[config.mk]
export PLATFORM = ihp-sg13g2
export DESIGN_NAME = msf_timecode_tx
export DESIGN_NICKNAME = d
export VERILOG_FILES = /design/src/rtl/msf_tx_pkg.sv /design/src/rtl/msf_carrier_divider.sv /design/src/rtl/msf_timecode_tx.sv
export SDC_FILE = /design/constraint.sdc
export NUM_CORES = 1
export LEC_CHECK = 0
export BUFFER_PORTS_ARGS = -buffer_cell sg13g2_buf_2
export CELL_PAD_IN_SITES_DETAIL_PLACEMENT = 0
export CELL_PAD_IN_SITES_GLOBAL_PLACEMENT = 1
export CORE_MARGIN = 20
export CORE_UTILIZATION = 37
export DETAILED_ROUTE_END_ITERATION = 7
export MAX_ROUTING_LAYER = Metal4
export PLACE_DENSITY_LB_ADDON = 0.1
export SYNTH_ARGS = -nofsm -noshare
export SYNTH_HDL_FRONTEND = slang
export SYNTH_SLANG_ARGS = --single-unit
[constraint.sdc]
create_clock -name clk -period 3.19 [get_ports clk]
set_input_delay 0.1595 -clock clk [delete_from_list [all_inputs] [get_ports clk]]
set_output_delay 0.1595 -clock clk [all_outputs]
set_load 0.005 [all_outputs]
[src/rtl/msf_tx_pkg.sv]
// Shared constants and helpers for the MSF time-code transmitter.
// MSF_PARITY_EN (optional macro): when defined, B bits 54..57 are replaced
// by odd parity over the A-bit groups as a frame becomes active.
package msf_tx_pkg;

  localparam int SLOTS_PER_SECOND    = 10;
  localparam int MINUTE_MARKER_SLOTS = 5;

  // Parity groups over A bits, and the seconds whose B bit carries them
  localparam int PAR_GROUPS        = 4;
  localparam int PAR_LO [PAR_GROUPS] = '{17, 25, 36, 39};
  localparam int PAR_HI [PAR_GROUPS] = '{24, 35, 38, 51};
  localparam int PAR_SEC_FIRST     = 54;
  localparam int PAR_SEC_LAST      = 57;

  typedef logic [59:0] frame_t;

  // B frame with its parity seconds overwritten by XNOR-reduce of each A group
  function automatic frame_t apply_parity(input frame_t a, input frame_t b);
    frame_t r;
    logic   p;
    r = b;
    for (int g = 0; g <= PAR_SEC_LAST - PAR_SEC_FIRST; g++) begin
      p = 1'b1;
      for (int i = 0; i < 60; i++) begin
        if (i >= PAR_LO[g] && i <= PAR_HI[g]) p = p ^ a[i];
      end
      r[PAR_SEC_FIRST + g] = p;
    end
    return r;
  endfunction

  // Carrier suppression for a given second/slot of the active frame
  function automatic logic key_for(input logic [5:0] sec, input logic [3:0] slot,
                                   input frame_t a, input frame_t b);
    if (sec == 6'd0) return (slot < 4'(MINUTE_MARKER_SLOTS));
    return (slot == 4'd0) || (slot == 4'd1 && a[sec]) || (slot == 4'd2 && b[sec]);
  endfunction

endpackage

[src/rtl/msf_carrier_divider.sv]
// Divides clk down to a one-clk carrier strobe; disabled means cleared.
module msf_carrier_divider #(
  parameter int DIV_W = 16
) (
  input  logic             clk,
  input  logic             aresetn,
  input  logic             i_enable,
  input  logic [DIV_W-1:0] i_carrier_div,
  output logic             o_carrier_pulse
);

  logic [DIV_W-1:0] r_div_cnt;
  logic             r_armed;

  // Count 0..carrier_div while enabled; r_armed keeps the strobe low until
  // the first edge after reset so every output is 0 while in reset.
  always_ff @(posedge clk or negedge aresetn) begin
    if (!aresetn) begin
      r_div_cnt <= '0;
      r_armed   <= 1'b0;
    end else begin
      r_armed <= 1'b1;
      if (!i_enable || r_div_cnt >= i_carrier_div) r_div_cnt <= '0;
      else                                         r_div_cnt <= r_div_cnt + DIV_W'(1);
    end
  end

  // The strobe is high on the clk whose edge wraps the divider
  assign o_carrier_pulse = r_armed & i_enable & (r_div_cnt >= i_carrier_div);

endmodule

[src/rtl/msf_timecode_tx.sv]
// MSF time-code transmitter: carrier/second/minute counting, slot keying and
// a staged 60-second A/B frame. Optional macro: MSF_PARITY_EN.
module msf_timecode_tx
  import msf_tx_pkg::*;
#(
  parameter int SECONDS_MINUTE = 59,
  parameter int FREQ_W         = 17,
  parameter int DIV_W          = 16
) (
  input  logic              clk,
  input  logic              aresetn,
  input  logic              enable,
  input  logic [DIV_W-1:0]  carrier_div,
  input  logic [FREQ_W-1:0] msf_frequency,
  input  logic [FREQ_W-1:0] ms100_count,
  input  logic [59:0]       bits_a,
  input  logic [59:0]       bits_b,
  input  logic              bits_valid,
  output logic              bits_ready,
  output logic              carrier_pulse,
  output logic [FREQ_W-1:0] msf_carrier_counter,
  output logic [5:0]        second_counter,
  output logic              key_off,
  output logic              one_sec_marker,
  output logic              minute_marker,
  output logic              underrun
);

  logic              w_pulse;
  logic [FREQ_W-1:0] r_carrier_cnt, w_carrier_cnt_nxt;
  logic [5:0]        r_sec, w_sec_nxt;
  logic [FREQ_W-1:0] r_slot_sub, w_slot_sub_nxt;
  logic [3:0]        r_slot, w_slot_nxt;
  logic              w_sec_bnd, w_min_bnd;
  logic              r_one_sec, r_minute, r_key_off, r_underrun;
  frame_t            r_stg_a, r_stg_b, r_act_a, r_act_b, w_act_a_nxt, w_act_b_nxt;
  logic              r_stg_full, w_stg_full_nxt, r_bits_ready, w_capture;

  msf_carrier_divider #(.DIV_W(DIV_W)) u_div (
    .clk             (clk),
    .aresetn         (aresetn),
    .i_enable        (enable),
    .i_carrier_div   (carrier_div),
    .o_carrier_pulse (w_pulse)
  );

  // Next carrier/second/slot counts; >= compares let a lowered limit wrap at once
  always_comb begin
    w_carrier_cnt_nxt = r_carrier_cnt;
    w_sec_nxt         = r_sec;
    w_slot_sub_nxt    = r_slot_sub;
    w_slot_nxt        = r_slot;
    w_sec_bnd         = 1'b0;
    if (w_pulse) begin
      if (r_carrier_cnt >= msf_frequency - FREQ_W'(1)) begin
        w_carrier_cnt_nxt = '0;
        w_sec_bnd         = 1'b1;
        w_sec_nxt         = (r_sec >= 6'(SECONDS_MINUTE)) ? 6'd0 : r_sec + 6'd1;
        w_slot_sub_nxt    = '0;
        w_slot_nxt        = '0;
      end else begin
        w_carrier_cnt_nxt = r_carrier_cnt + FREQ_W'(1);
        if (r_slot_sub >= ms100_count - FREQ_W'(1)) begin
          w_slot_sub_nxt = '0;
          if (r_slot < 4'(SLOTS_PER_SECOND - 1)) w_slot_nxt = r_slot + 4'd1;
        end else begin
          w_slot_sub_nxt = r_slot_sub + FREQ_W'(1);
        end
      end
    end
  end

  assign w_min_bnd = w_sec_bnd && (w_sec_nxt == 6'd0);

  // Handshake: a frame moves into staging on any clk with bits_valid and
  // bits_ready both high; bits_ready is the registered inverse of staging-full,
  // so a held bits_valid simply waits for the staging slot to drain.
  assign w_capture = bits_valid & r_bits_ready;

  // Staging -> active transfer at the minute boundary; staging state as seen
  // before this clk decides it, so a same-clk capture waits for the next minute
  always_comb begin
    w_act_a_nxt    = r_act_a;
    w_act_b_nxt    = r_act_b;
    w_stg_full_nxt = r_stg_full;
    if (w_min_bnd && r_stg_full) begin
      w_act_a_nxt    = r_stg_a;
`ifdef MSF_PARITY_EN
      w_act_b_nxt    = apply_parity(r_stg_a, r_stg_b);
`else
      w_act_b_nxt    = r_stg_b;
`endif
      w_stg_full_nxt = 1'b0;
    end
    if (w_capture) w_stg_full_nxt = 1'b1;
  end

  // Counters, markers and keying all register on the same edge
  always_ff @(posedge clk or negedge aresetn) begin
    if (!aresetn) begin
      r_carrier_cnt <= '0;
      r_sec         <= '0;
      r_slot_sub    <= '0;
      r_slot        <= '0;
      r_one_sec     <= 1'b0;
      r_minute      <= 1'b0;
      r_key_off     <= 1'b0;
    end else begin
      r_carrier_cnt <= w_carrier_cnt_nxt;
      r_sec         <= w_sec_nxt;
      r_slot_sub    <= w_slot_sub_nxt;
      r_slot        <= w_slot_nxt;
      r_one_sec     <= w_sec_bnd;
      r_minute      <= w_min_bnd;
      r_key_off     <= enable & key_for(w_sec_nxt, w_slot_nxt, w_act_a_nxt, w_act_b_nxt);
    end
  end

  // Frame staging, active frame, ready flag and sticky underrun
  always_ff @(posedge clk or negedge aresetn) begin
    if (!aresetn) begin
      r_stg_a      <= '0;
      r_stg_b      <= '0;
      r_stg_full   <= 1'b0;
      r_act_a      <= '0;
      r_act_b      <= '0;
      r_bits_ready <= 1'b0;
      r_underrun   <= 1'b0;
    end else begin
      if (w_capture) begin
        r_stg_a <= bits_a;
        r_stg_b <= bits_b;
      end
      r_stg_full   <= w_stg_full_nxt;
      r_act_a      <= w_act_a_nxt;
      r_act_b      <= w_act_b_nxt;
      r_bits_ready <= !w_stg_full_nxt;
      if (w_min_bnd && !r_stg_full) r_underrun <= 1'b1;
    end
  end

  assign carrier_pulse       = w_pulse;
  assign msf_carrier_counter = r_carrier_cnt;
  assign second_counter      = r_sec;
  assign key_off             = r_key_off;
  assign one_sec_marker      = r_one_sec;
  assign minute_marker       = r_minute;
  assign underrun            = r_underrun;
  assign bits_ready          = r_bits_ready;

endmodule

After elaboration in Yosys (flattened, before gate mapping)
Cells that the tools add are included.

word-level totals
  bits in read-only memories = 0
  register bits = 307
  input port bits = 174
  latch bits = 0
  output and inout bits = 29
  bits in writable memories = 0
  logic and storage cells = 73
  memories = 0

cells by class
  magnitude comparators = 7
  add/sub/neg operators = 7
  reduce and logical (&&, ||, !) cells = 13
  multiply operators = 0
  bitwise gates (word level) = 4
  eq/ne operators = 2
  muxes and demuxes = 24
  div/mod/pow operators = 0
  shift operators = 0

operators by type and width
  kind                   number
  $mux 60                2
  $mux 17                3
  $add 17x1->17 const B  2
  $ge 17x17->1           2
  $sub 17x1->17 const B  2
  $mux 6                 3
  $add 16x1->16 const B  1
  $ge 16x16->1           1
  $mux 16                1
  $mux 4                 4
  $bmux 1 s6             2
  $mux 1                 9
  $lt 6x7->1 const B     1
  $add 6x1->6 const B    1
  $ge 6x6->1 const B     1
  $logic_not 6->1        1
  $logic_and 1x1->1      5
  $add 4x1->4 const B    1
  $and 1x1->1            4
  $eq 4x1->1 const B     1
  $eq 4x2->1 const B     1
  $logic_not 4->1        1
  $lt 4x3->1 const B     1
  $lt 4x4->1 const B     1
  other kinds (2)        6

Depth between registers and ports, before layout
Gate-level depths: netlist of the first run.

  word-level depth = 15
  gate-level depth with buffers = 23
  gate-level depth less buffers = 17

By module
A second synthesis of the first run with hierarchy kept.

unflattened totals
  cell total of the unflattened synthesis = 1525
  area, all modules = 29079.6 µm²

modules (own cells, without submodules)
  module               seq. area each (µm²)  cells each  instances  area each (µm²)
  msf_timecode_tx      14206.8               1399        1          27027.5
  msf_carrier_divider  832.8                 126         1          2052.0

Worst setup path before layout of the first run
OpenSTA, ideal clock, no wires.

  kind = input port to flip-flop
  start = in msf_frequency[0]
  end = reg r_key_off (netlist: key_off)
  setup time = 0.140 ns
  path buffers = 4
  data required time = 3.050 ns
  stages on the path = 20
  slack = 0.429 ns
  arrival time = 2.621 ns
  cell sequence = buf_2 or4_1 buf_4 nor4_2 mux2_1 a22oi_1 and2_1 a221oi_1 a21oi_2 inv_8 mux2_2 buf_16 buf_8 and3_1 a221oi_1 mux4_1 a221oi_1 a22oi_1 a21o_1 a221oi_1

between the ends
  word-level cells in the longest chain between the ends = 15
  elaborated cells between the ends (all ways) = 29
  classes of those cells = 1 x add/sub; 2 x order compare; 2 x eq/ne; 15 x mux; 1 x bitwise; 8 x reduce/logical

ends and longest elaborated chain
  element                        RTL line                                 text
  start: declaration             msf_timecode_tx.sv:14                    input logic [FREQ_W-1:0] msf_frequency,
  $sub 17x1->17 (*)              msf_timecode_tx.sv:55                    if (r_carrier_cnt >= msf_frequency - FREQ_W'(1)) begin
  $ge 17x17->1 (*)               msf_timecode_tx.sv:55
  $mux 6                         msf_timecode_tx.sv:55
  $mux 6                         msf_timecode_tx.sv:54                    if (w_pulse) begin
  $logic_not 6->1                msf_tx_pkg.sv:36, msf_timecode_tx.sv:73
  $logic_and 1x1->1              msf_timecode_tx.sv:73                    assign w_min_bnd = w_sec_bnd && (w_sec_nxt == 6'd0);
  $logic_and 1x1->1              msf_timecode_tx.sv:86                    if (w_min_bnd && r_stg_full) begin
  $mux 60                        msf_timecode_tx.sv:86
  $bmux 1 s6                     msf_tx_pkg.sv:37                         return (slot == 4'd0) || (slot == 4'd1 && a[sec]) || (slot == 4'd2 && b[sec]);
  $mux 1 (implied by the code)   msf_tx_pkg.sv:37
  $logic_and 1x1->1              msf_tx_pkg.sv:37
  $logic_or 1x1->1 (2 in a row)  msf_tx_pkg.sv:37
  $mux 1 (*)                     msf_tx_pkg.sv:37
  $and 1x1->1 (*)                msf_timecode_tx.sv:115                   r_key_off <= enable & key_for(w_sec_nxt, w_slot_nxt, w_act_a_nxt, w_act_b_nxt);
  end signal: assignment         msf_timecode_tx.sv:115
  end: declaration               msf_timecode_tx.sv:35                    logic r_one_sec, r_minute, r_key_off, r_underrun;

Mark *: on every way between the ends. The rest lies on a longest branch, timed or not. The select of a mux whose other input is x is not followed.
A chain may end at the register's enable or synchronous reset.

Final worst setup path of the first run
  start = in msf_frequency[1]
  end = reg r_key_off (netlist: key_off)

The elaborated chain is that of the path after synthesis.

==> metrics.txt, run 1 <==
Die H 321 µm; # setup viols final 0; Global Route Usage Sum 0.107; status complete, no violations; syn_nets 1,648; Area Overhead vs Synth 14.8%; Slowest-stage cell, CP or4_1; worst vdd ir 0.00403 V; Final nets 1,962; max cap viols 0; worst-path cell chain buf_2, or4_1, nor4_2, mux2_1, a22oi_1, and2_1, a221oi_1, a21oi_2, inv_8, buf_1, a22oi_1, buf_8, and2_1, buf_1, nand4_1, buf_1, a21oi_1, nand4_1, a221oi_1; most common cell after layout, fill and taps aside dfrbpq_1; Total Neg Setup Slack 0 ps; WL/cell 34.0 µm; commonest non-fill, non-tap cells in the layout dfrbpq_1 (307), mux2_1 (270), buf_2 (216); Die Width 321 µm; Placed Cells roughly 1.7k; power per cell area 311 nW/µm²; reg2reg setup slack 290 ps; DR vias/cell around 6.4; Final ANT Viol Nets 0; CTS tree built; detailed-route DRC error count 0; CP Buf/Inv Count 6; clock transition at the registers of the reported paths 20 ps; via count of the first global-routing pass 12.6k; clk buf depth 3; Hold WC Path Type input pin to flop; Leak 2950 nW; Yosys cell types 40; Yosys Warn Count 1; CTS H-Tree Depth 3; critical path launch point type input pin; sequential fraction of the synthesis area 0.514; CTS Buf Count between 40 and 50; # rows 73; Clk Latency, worst-skew pair 270 ps; drt first-iter violations 460; Post-Synthesis Cells 1,474; Initial Utilization 0.377; largest net degree at the start of global routing 9; CTS Root Cell buf_16; Slew headroom 0.845; Worst-Margin Slew 390 ps; Layout Utilization 0.433; total gr overflow 0; Final Max Slew Viols 0; Tapcell Cnt 0; Mapped Area roughly 29,000 µm²; DR pass1 iterations 5; share of layout cells above drive strength 1 0.171; Tcrit/Tclk final 0.917; max-fanout violation count 0; via count 11.5k; post-route insts no fill ~1.8k; Critical Path RT 3320 ps; Tmin final 2930 ps; clock skew 8.05 ps; # port buffers 202; critical path capture point type flop; critical path class input pin to flop; RSZ-0062 raised after global routing no; top_reg_cell synth dfrbpq_1; arrival time worst endpoint 3050 ps; ANT cells 0; first-pass GRT wire length 92,200 µm; CP delay by family, top simple AND/OR/NAND/NOR gates; post-DP HPWL between 40,000 and 50,000 µm; CP max FO 8; Die ar. 103,000 µm²; syn_area_per_cell 19.8 µm²; Top Ports 203; final hold vios 0; Peak Freq ~0.34 GHz; initial antenna violation count 0; Placeable Area 77,500 µm²; Crit path largest cell delay 280 ps; detailed-route wire length 60,800 µm; CTS Sinks 307; most used cell, CP buf_1; #FFs+latches synth 307; Placer Congestion 0.625
## sequential cells by signal (all words and copies together), names as in the netlist, 4 cells and up
register and count:
r_stg_b 60, second_counter 6, r_slot 4, r_act_b 60, r_act_a 60, r_slot_sub 17
r_stg_a 60, u_div.r_div_cnt 16, msf_carrier_counter 17
## worst register-to-register path: cells and delay by family (launching register included)
family / cells / stage delay [ps]
DFF: 1 / 260
and+or+nand+nor: 6 / 780
AOI/OAI and AO/OA: 8 / 1210
buffers and inverters: 5 / 480
## synthesized netlist by cell type (9+ instances only)
| library cell | number | share of area |
|---|---|---|
| a21o_1 | 18 | 0.0078 |
| a21oi_1 | 52 | 0.016 |
| a221oi_1 | 34 | 0.017 |
| a22oi_1 | 34 | 0.013 |
| and2_1 | 36 | 0.011 |
| and3_1 | 16 | 0.0069 |
| buf_1 | 67 | 0.017 |
| buf_2 | 14 | 0.0043 |
| buf_4 | 19 | 0.0094 |
| buf_8 | 13 | 0.010 |
| dfrbpq_1 | 307 | 0.51 |
| inv_1 | 68 | 0.013 |
| mux2_1 | 270 | 0.17 |
| mux4_1 | 16 | 0.021 |
| nand2_1 | 79 | 0.020 |
| nand2b_1 | 42 | 0.013 |
| nand3_1 | 44 | 0.014 |
| nand4_1 | 15 | 0.0056 |
| nor2_1 | 87 | 0.022 |
| nor2b_1 | 25 | 0.0078 |
| nor3_1 | 33 | 0.010 |
| nor4_1 | 10 | 0.0037 |
| o21ai_1 | 72 | 0.022 |
| or2_1 | 9 | 0.0028 |
| xnor2_1 | 29 | 0.014 |
| xor2_1 | 17 | 0.0084 |
## worst paths after layout
kind,start,endpoint,depth (start not counted)
min in group asynchronous,aresetn,r_act_b[12]$_DFF_PN0_,1
setup reg to reg,msf_carrier_counter[0]$_DFFE_PN0P_,key_off$_DFF_PN0_,19
setup / recovery,msf_frequency[1],key_off$_DFF_PN0_,19
max in group asynchronous,aresetn,r_stg_b[36]$_DFFE_PN0P_,5
hold / removal,bits_a[55],r_stg_a[55]$_DFFE_PN0P_,2
hold reg to reg,r_stg_a[17]$_DFFE_PN0P_,r_act_a[17]$_DFF_PN0_,2
## what timing repair did
action / in CTS / in global routing
resized for setup: 0 / 4
setup buffers: 0 / 3
hold buffers: 0 / 0
endpoints found under the setup margin: 0 / 1
## layer usage
layer   vias up  wire, µm  global-route usage
Metal4        0       773            0.000291
Metal1     6088         -                   -
Metal2     5271     32500               0.188
Metal3       98     27500               0.126
Metal5        -         0                   -
## power breakdown
group | total (mW) | internal (mW) | switching (mW)
registers | 6.25 | 5.96 | 0.295
clock network | 3.44 | 2.28 | 1.16
logic | 0.732 | 0.448 | 0.283
total | 10.4 | 8.69 | 1.73
## stage by stage
| stage | power [mW] | instance area, µm² | worst slack [ps] | hold WS (ps) |
|---|---|---|---|---|
| after floorplan | 6.67 | 29200 | 429 | 257 |
| after global placement | 7.05 | 31300 | -22.5 | 283 |
| after detailed placement | 7.05 | 31300 | -73.3 | 283 |
| after CTS | 10.5 | 33500 | 175 | 15.8 |
| after global routing | 10.8 | 33600 | 4.16 | 8.39 |
| final | 10.4 | 33600 | 264 | 73.4 |
## final cells by class
class	instances	area (µm²)
sequential	307	15000
fill	4595	43900
tie	1	7.26
inverter	72	421
clock buffer	50	2270
multi-input combinational	976	12400
timing repair buffer	382	3470
## kinds of logic after synthesis
logic type                Yosys count  share of synthesized area
other                               1                   0.000248
xor gates and xnor gates           46                     0.0228
buffers and inverters             190                     0.0630
and+or+nand+nor                   431                      0.134
muxes                             287                      0.189
AOI/OAI and AO/OA                 212                     0.0768
DFF                               307                      0.514
Note: power is estimated with default switching activity, not from simulation.
==> run 2: changes to the inputs <==
Settings changed: ABC_AREA set to 1.
==> metrics.txt, run 2 <==
Final nets 2,332 (+19%); critical path capture point type flop; top-count cell post-synth nand2_1; DR vias/cell 5.62 (-12%); clock skew 6.48 ps (-1.57 ps); CTS Sinks 307 (unchanged); WL/cell 27.2 µm (-20%); Die ar. 96,500 µm² (-6.4%); final hold vios 0 (unchanged); Post-Synthesis Cells 1,734 (+18%); Slowest-stage cell, CP buf_2; DR pass1 iterations 4 (-1); Top Ports 203 (unchanged); Final ANT Viol Nets 0 (unchanged); Leak 2590 nW (-12%); # rows 70 (-4.1%); Die Width 311 µm (-3.3%); # setup viols final 0 (unchanged); Placeable Area 71,500 µm² (-7.7%); top cells by count, synth nand2_1 (334), dfrbpq_1 (307), inv_1 (213); initial antenna violation count 0 (unchanged); Tapcell Cnt 0 (unchanged); CTS tree built; Synth top area share 0.555 (+0.0405); Setup WS post-layout 318 ps (+53.7 ps); Peak Freq 0.348 GHz (+1.9%); via count 12.1k (+5.8%); drt first-iter violations 418 (-9.1%); clock transition at the registers of the reported paths 30 ps (about the same); detailed-route wire length 58,600 µm (-3.5%); syn_nets 1,908 (+16%); Total Neg Setup Slack 0 ps (unchanged); Yosys Warn Count 1 (unchanged); Mapped Area 27,100 µm² (-7.3%); CP max FO 8 (unchanged); Clk Latency, worst-skew pair 310 ps (+40 ps); Final Max Slew Viols 0 (unchanged); ANT cells 0 (unchanged); share of layout cells above drive strength 1 0.163 (-0.00793); max cap viols 0 (unchanged); first-pass GRT wire length 89,600 µm (-2.8%); total gr overflow 0 (unchanged); Crit path largest cell delay 190 ps (-90 ps); Critical Path RT 3370 ps (+50 ps); status complete, no violations; top_reg_cell synth dfrbpq_1; largest net degree at the start of global routing 9 (unchanged); Yosys cell types 33 (-18%); commonest non-fill, non-tap cells in the layout nand2_1 (331), dfrbpq_1 (305), buf_2 (233); via count of the first global-routing pass 13.3k (+5.0%); most common cell after layout, fill and taps aside nand2_1; power per cell area 263 nW/µm² (-15%); Tot Pwr 8.67 mW (-17%); worst vdd ir 0.00445 V (+10%); CTS Root Cell buf_8; #FFs+latches synth 307 (unchanged); Hold WC Path Type input pin to flop; post-DP HPWL 47,300 µm (-1.3%); critical path class input pin to flop; Die H 311 µm (-3.3%); Hold Startpoint bits_b[6]; max-fanout violation count 0 (unchanged); Tcrit/Tclk final 0.900 (-0.0168); Tmin final 2870 ps (-53.7 ps); wl on Metal2 31,600 µm (-2.7%); cell count of the worst hold path 3 (+1); # port buffers 202 (unchanged); Placer Congestion 0.663 (+5.9%); Area contributors post-synth dfrbpq_1 (55%), nand2_1 (8.9%), nor2_1 (5.0%); CTS Buf Count 48 (unchanged); Synth area leader dfrbpq_1; RR Startpoint u_div.r_div_cnt[0]$_DFF_PN0_; post-placement setup slack -174 ps (-101 ps); worst reg2reg path depth 34 (+15); CP startpoint msf_frequency[0]; Worst-Margin Slew 464 ps (+74.7 ps); Hold Slack 33.3 ps (-40.1 ps); DR WL Metal4 849 µm (+9.8%); syn_area_per_cell 15.6 µm² (-21%); Initial Utilization 0.379 (+0.00172); arrival time worst endpoint 3050 ps (about the same); detailed-route DRC error count 0 (unchanged); CTS H-Tree Depth 3 (unchanged); Layout Utilization 0.461 (+0.0276); critical path launch point type input pin; sequential fraction of the synthesis area 0.555 (+0.0405); most used cell, CP nand2_1; Global Route Usage Sum 0.108 (+0.00125); clk buf depth 3 (unchanged); Area Overhead vs Synth 21.5%; WL Metal3 26,100 µm (-5.0%); Slew headroom 0.815 (-0.0298)
==> run 2: layout make-up <==
type / instances / area [µm²]
Timing Repair Buffer: 450 / 4340
Inverter: 220 / 1220
Clock buffer: 50 / 2070
Fill cell: 4317 / 38600
Tie cell: 1 / 7.26
Multi-Input combinational cell: 1130 / 10300
Sequential cell: 307 / 15000
==> run 2: logic make-up (layout without fill, tap and decap cells) <==
family / after synthesis / after routing / share of synthesized area
other: 1 / 1 / 0.000268
AO/OA/AOI/OAI: 238 / 238 / 0.0835
buffers and inverters: 296 / 720 / 0.0687
flip-flops: 307 / 307 / 0.555
AND/OR/NAND/NOR: 807 / 807 / 0.238
XOR/XNOR: 18 / 18 / 0.00964
multiplexers: 67 / 67 / 0.0448
==> run 2: critical path: cells and delay by family <==
kind                   cells  cell delay (ps)
AOI/OAI and AO/OA          1               50
and+or+nand+nor           29             2440
buffers and inverters      4              420
==> run 2: through the flow <==
step,cells,cell area [µm²]
after CTS,2137,32600
after floorplan,1734,27100
after detailed placement,2061,30100
final,2158,33000
after global placement,2060,30100
after global routing,2158,33000
==> run 2: power breakdown <==
group / switching (mW) / internal, mW
clock: 1.12 / 2.07
combinational: 0.202 / 0.166
sequential: 0.0128 / 5.10
==> run 2: routing by layer <==
layer   vias up  global-route usage  share of wire
Metal1     6641                   -              -
Metal2     5384               0.189           0.54
Metal3      100               0.127           0.45
Metal4        0             0.00197          0.014
Metal5        -                   -              0
==> run 2: timing repair <==
action / in CTS / in global routing
endpoints found under the hold margin: 26 / 7
setup endpoints to repair: 0 / 4
resized for setup: 0 / 27
setup buffers: 0 / 14
hold buffers: 26 / 7
==> run 2: final timing paths <==
| kind | to | slack [ps] |
|---|---|---|
| min | r_stg_b[6]$_DFFE_PN0P_ | 30 |
| min in group asynchronous | r_act_a[24]$_DFF_PN0_ | 130 |
| max reg2reg | key_off$_DFF_PN0_ | 380 |
| max | key_off$_DFF_PN0_ | 320 |
| min reg2reg | u_div.r_div_cnt[0]$_DFF_PN0_ | 270 |
| max in group asynchronous | r_slot_sub[11]$_DFFE_PN0P_ | 2110 |
==> run 3: changes to the inputs <==
--- a/config.mk
+++ b/config.mk
@@ -12,3 +12,3 @@
 export CORE_MARGIN = 20
-export CORE_UTILIZATION = 37
+export CORE_UTILIZATION = 40
 export DETAILED_ROUTE_END_ITERATION = 7
==> constraint.sdc (replaced) <==
create_clock -name clk -period 3.19 [get_ports clk]
set_input_delay 0.4785 -clock clk [delete_from_list [all_inputs] [get_ports clk]]
set_output_delay 0.4785 -clock clk [all_outputs]
set_load 0.005 [all_outputs]
==> metrics.txt, run 3 (same netlist as run 2, synthesis figures left out) <==
CTS Root Cell buf_8; Slew headroom 0.799 (-0.0154); most common cell after layout, fill and taps aside nand2_1; critical path capture point type flop; power per cell area 255 nW/µm² (-3.0%); switch share 0.154 (-0.000247); Tapcell Cnt 0 (unchanged); Area Overhead vs Synth 25.4%; Die ar. 90,200 µm² (-6.6%); Peak Freq 0.316 GHz (-9.2%); CTS Buf Count 48 (unchanged); Global Route Usage Sum 0.114 (+0.00663); Leak 2240 nW (-14%); initial antenna violation count 0 (unchanged); max cap viols 0 (unchanged); fillers 3,958 (-8.3%); ANT cells 0 (unchanged); Top Ports 203 (unchanged); Critical Path RT 3370 ps (about the same); Initial Utilization 0.405 (+0.0263); Tcrit/Tclk final 0.991 (+0.0911); arrival time worst endpoint 3340 ps (+290 ps); fraction of power consumed by the clock network 0.367 (about the same); clk buf depth 3 (unchanged); Clk Latency, worst-skew pair 310 ps (about the same); Die Width 300 µm (-3.3%); Tmin final 3160 ps (+290 ps); # rows 68 (-2.9%); RSZ-0062 raised after global routing yes; sequential share of power 0.589 (about the same); Final nets 2,431 (+4.2%); Worst-Margin Slew 503 ps (+38.6 ps); clock transition at the registers of the reported paths 30 ps (about the same); detailed-route wire length 58,200 µm (-0.66%); CTS H-Tree Depth 3 (unchanged); largest net degree at the start of global routing 9 (unchanged); Hold WC Path Type flop to flop; # setup viols final 0 (unchanged); hold buffers post-CTS 0 (-100%); DR pass1 iterations 4 (unchanged); critical path launch point type input pin; final hold vios 0 (unchanged); worst vdd ir 0.00601 V (+35%); internal cell power 7.34 mW (+0.10%); via count 12.4k (+2.6%); Combinational Power Share 0.044 (+0.002); # port buffers 202 (unchanged); Metal4 Use GR 0.000333 (-0.00164); Metal2 usage in global routing 0.199 (+0.0103); DR vias/cell 5.51 (-1.9%); Placeable Area 66,900 µm² (-6.5%); first-pass GRT wire length 88,500 µm (-1.3%); clock skew 11.3 ps (+4.79 ps); drt first-iter violations 414 (-0.96%); post-DP HPWL 46,500 µm (-1.6%); Crit path largest cell delay 170 ps (-20 ps); RR Startpoint u_div.r_div_cnt[1]$_DFF_PN0_; Slowest-stage cell, CP nand4_1; CTS Sinks 307 (unchanged); via count of the first global-routing pass 13.4k (+1.0%); WL/cell 25.8 µm (-5.0%); CTS tree built; Final ANT Viol Nets 0 (unchanged); Final Max Slew Viols 0 (unchanged); Die H 300 µm (-3.3%); reg2reg setup slack 410 ps (+30 ps); worst reg2reg path depth 34 (unchanged); Hold Slack 289 ps (+256 ps); status complete, no violations; CP startpoint msf_frequency[2]; most used cell, CP nand2_2; detailed-route DRC error count 0 (unchanged); total gr overflow 0 (unchanged); worst reg2reg endpoint key_off$_DFF_PN0_; share of layout cells above drive strength 1 0.178 (+0.0150); commonest non-fill, non-tap cells in the layout nand2_1 (317), dfrbpq_1 (307), buf_1 (265); gr busiest metal Metal2; CP max FO 8 (unchanged); Placer Congestion 0.631 (-4.8%); max-fanout violation count 0 (unchanged); critical path class input pin to flop; Metal3 usage 0.138 (+0.0103); NetSw 1.34 mW (about the same); Tot Pwr 8.68 mW (about the same); Setup crit end key_off$_DFF_PN0_
-- run 3: cell count changes in the layout (fill, tap and decap cells not counted), sizes merged --
| cell | previous run | this run |
|---|---|---|
| buf | 467 | 599 |
| dlygate4sd3 | 33 | 0 |
-- run 3: worst max-delay path: cells and delay by family --
family	cells	cell delay, ps
and+or+nand+nor	25	2190
buffers and inverters	6	480
AOI/OAI and AO/OA	2	190
-- run 3: how the worst min path moves through the flow --
stage          slack (ps)                      endpoint  depth (start not counted)                          from
3_3_place_gp          280          underrun$_DFFE_PN0P_                          1          underrun$_DFFE_PN0P_
2_1_floorplan         260  u_div.r_div_cnt[0]$_DFF_PN0_                          1  u_div.r_div_cnt[0]$_DFF_PN0_
3_5_place_dp          280          underrun$_DFFE_PN0P_                          1          underrun$_DFFE_PN0P_
4_1_cts               290          underrun$_DFFE_PN0P_                          1          underrun$_DFFE_PN0P_
6_report              290          underrun$_DFFE_PN0P_                          1          underrun$_DFFE_PN0P_
5_1_grt               300  u_div.r_div_cnt[0]$_DFF_PN0_                          1  u_div.r_div_cnt[0]$_DFF_PN0_
-- run 3: repair_timing --
action	CTS	global route
resized for setup	0	76
setup buffers	1	20
pin swaps	0	57
endpoints found under the setup margin	1	1
-- run 3: layer usage --
| metal | up-vias | wire (µm) |
|---|---|---|
| Metal5 | - | 0 |
| Metal4 | 0 | 699 |
| Metal3 | 105 | 26100 |
| Metal2 | 5484 | 31400 |
| Metal1 | 6846 | - |
-- run 3: through the flow --
stage / cells / cell area, µm² / utilization / TNS [ps] / worst slack [ps]
after floorplan: 1734 / 27100 / - / 0 / 71.1
after global placement: 2187 / 31300 / 0.468 / -293 / -293
after detailed placement: 2187 / 31300 / 0.468 / -338 / -338
after CTS: 2238 / 33400 / 0.499 / 0 / 20.0
after global routing: 2257 / 34000 / 0.508 / -146 / -146
final: 2257 / 34000 / 0.508 / 0 / 27.7
-- run 3: power by group through the flow --
stage / sequential [mW] / combinational [mW] / clock, mW
floorplan: 5.15 / 0.131 / 0
global placement: 5.15 / 0.377 / 0
detailed placement: 5.15 / 0.379 / 0
CTS: 5.11 / 0.381 / 3.23
global route: 5.11 / 0.428 / 3.35
finish: 5.11 / 0.385 / 3.18
-- run 3: final cells by class --
type | instances | area (µm²) | area share
flip-flops and latches | 307 | 15000 | 0.442
multi-input cells | 1130 | 10400 | 0.305
repair buffers | 549 | 5300 | 0.156
inverters | 220 | 1220 | 0.0360
tie cells | 1 | 7.26 | 0.000213
clock buffers | 50 | 2070 | 0.0609
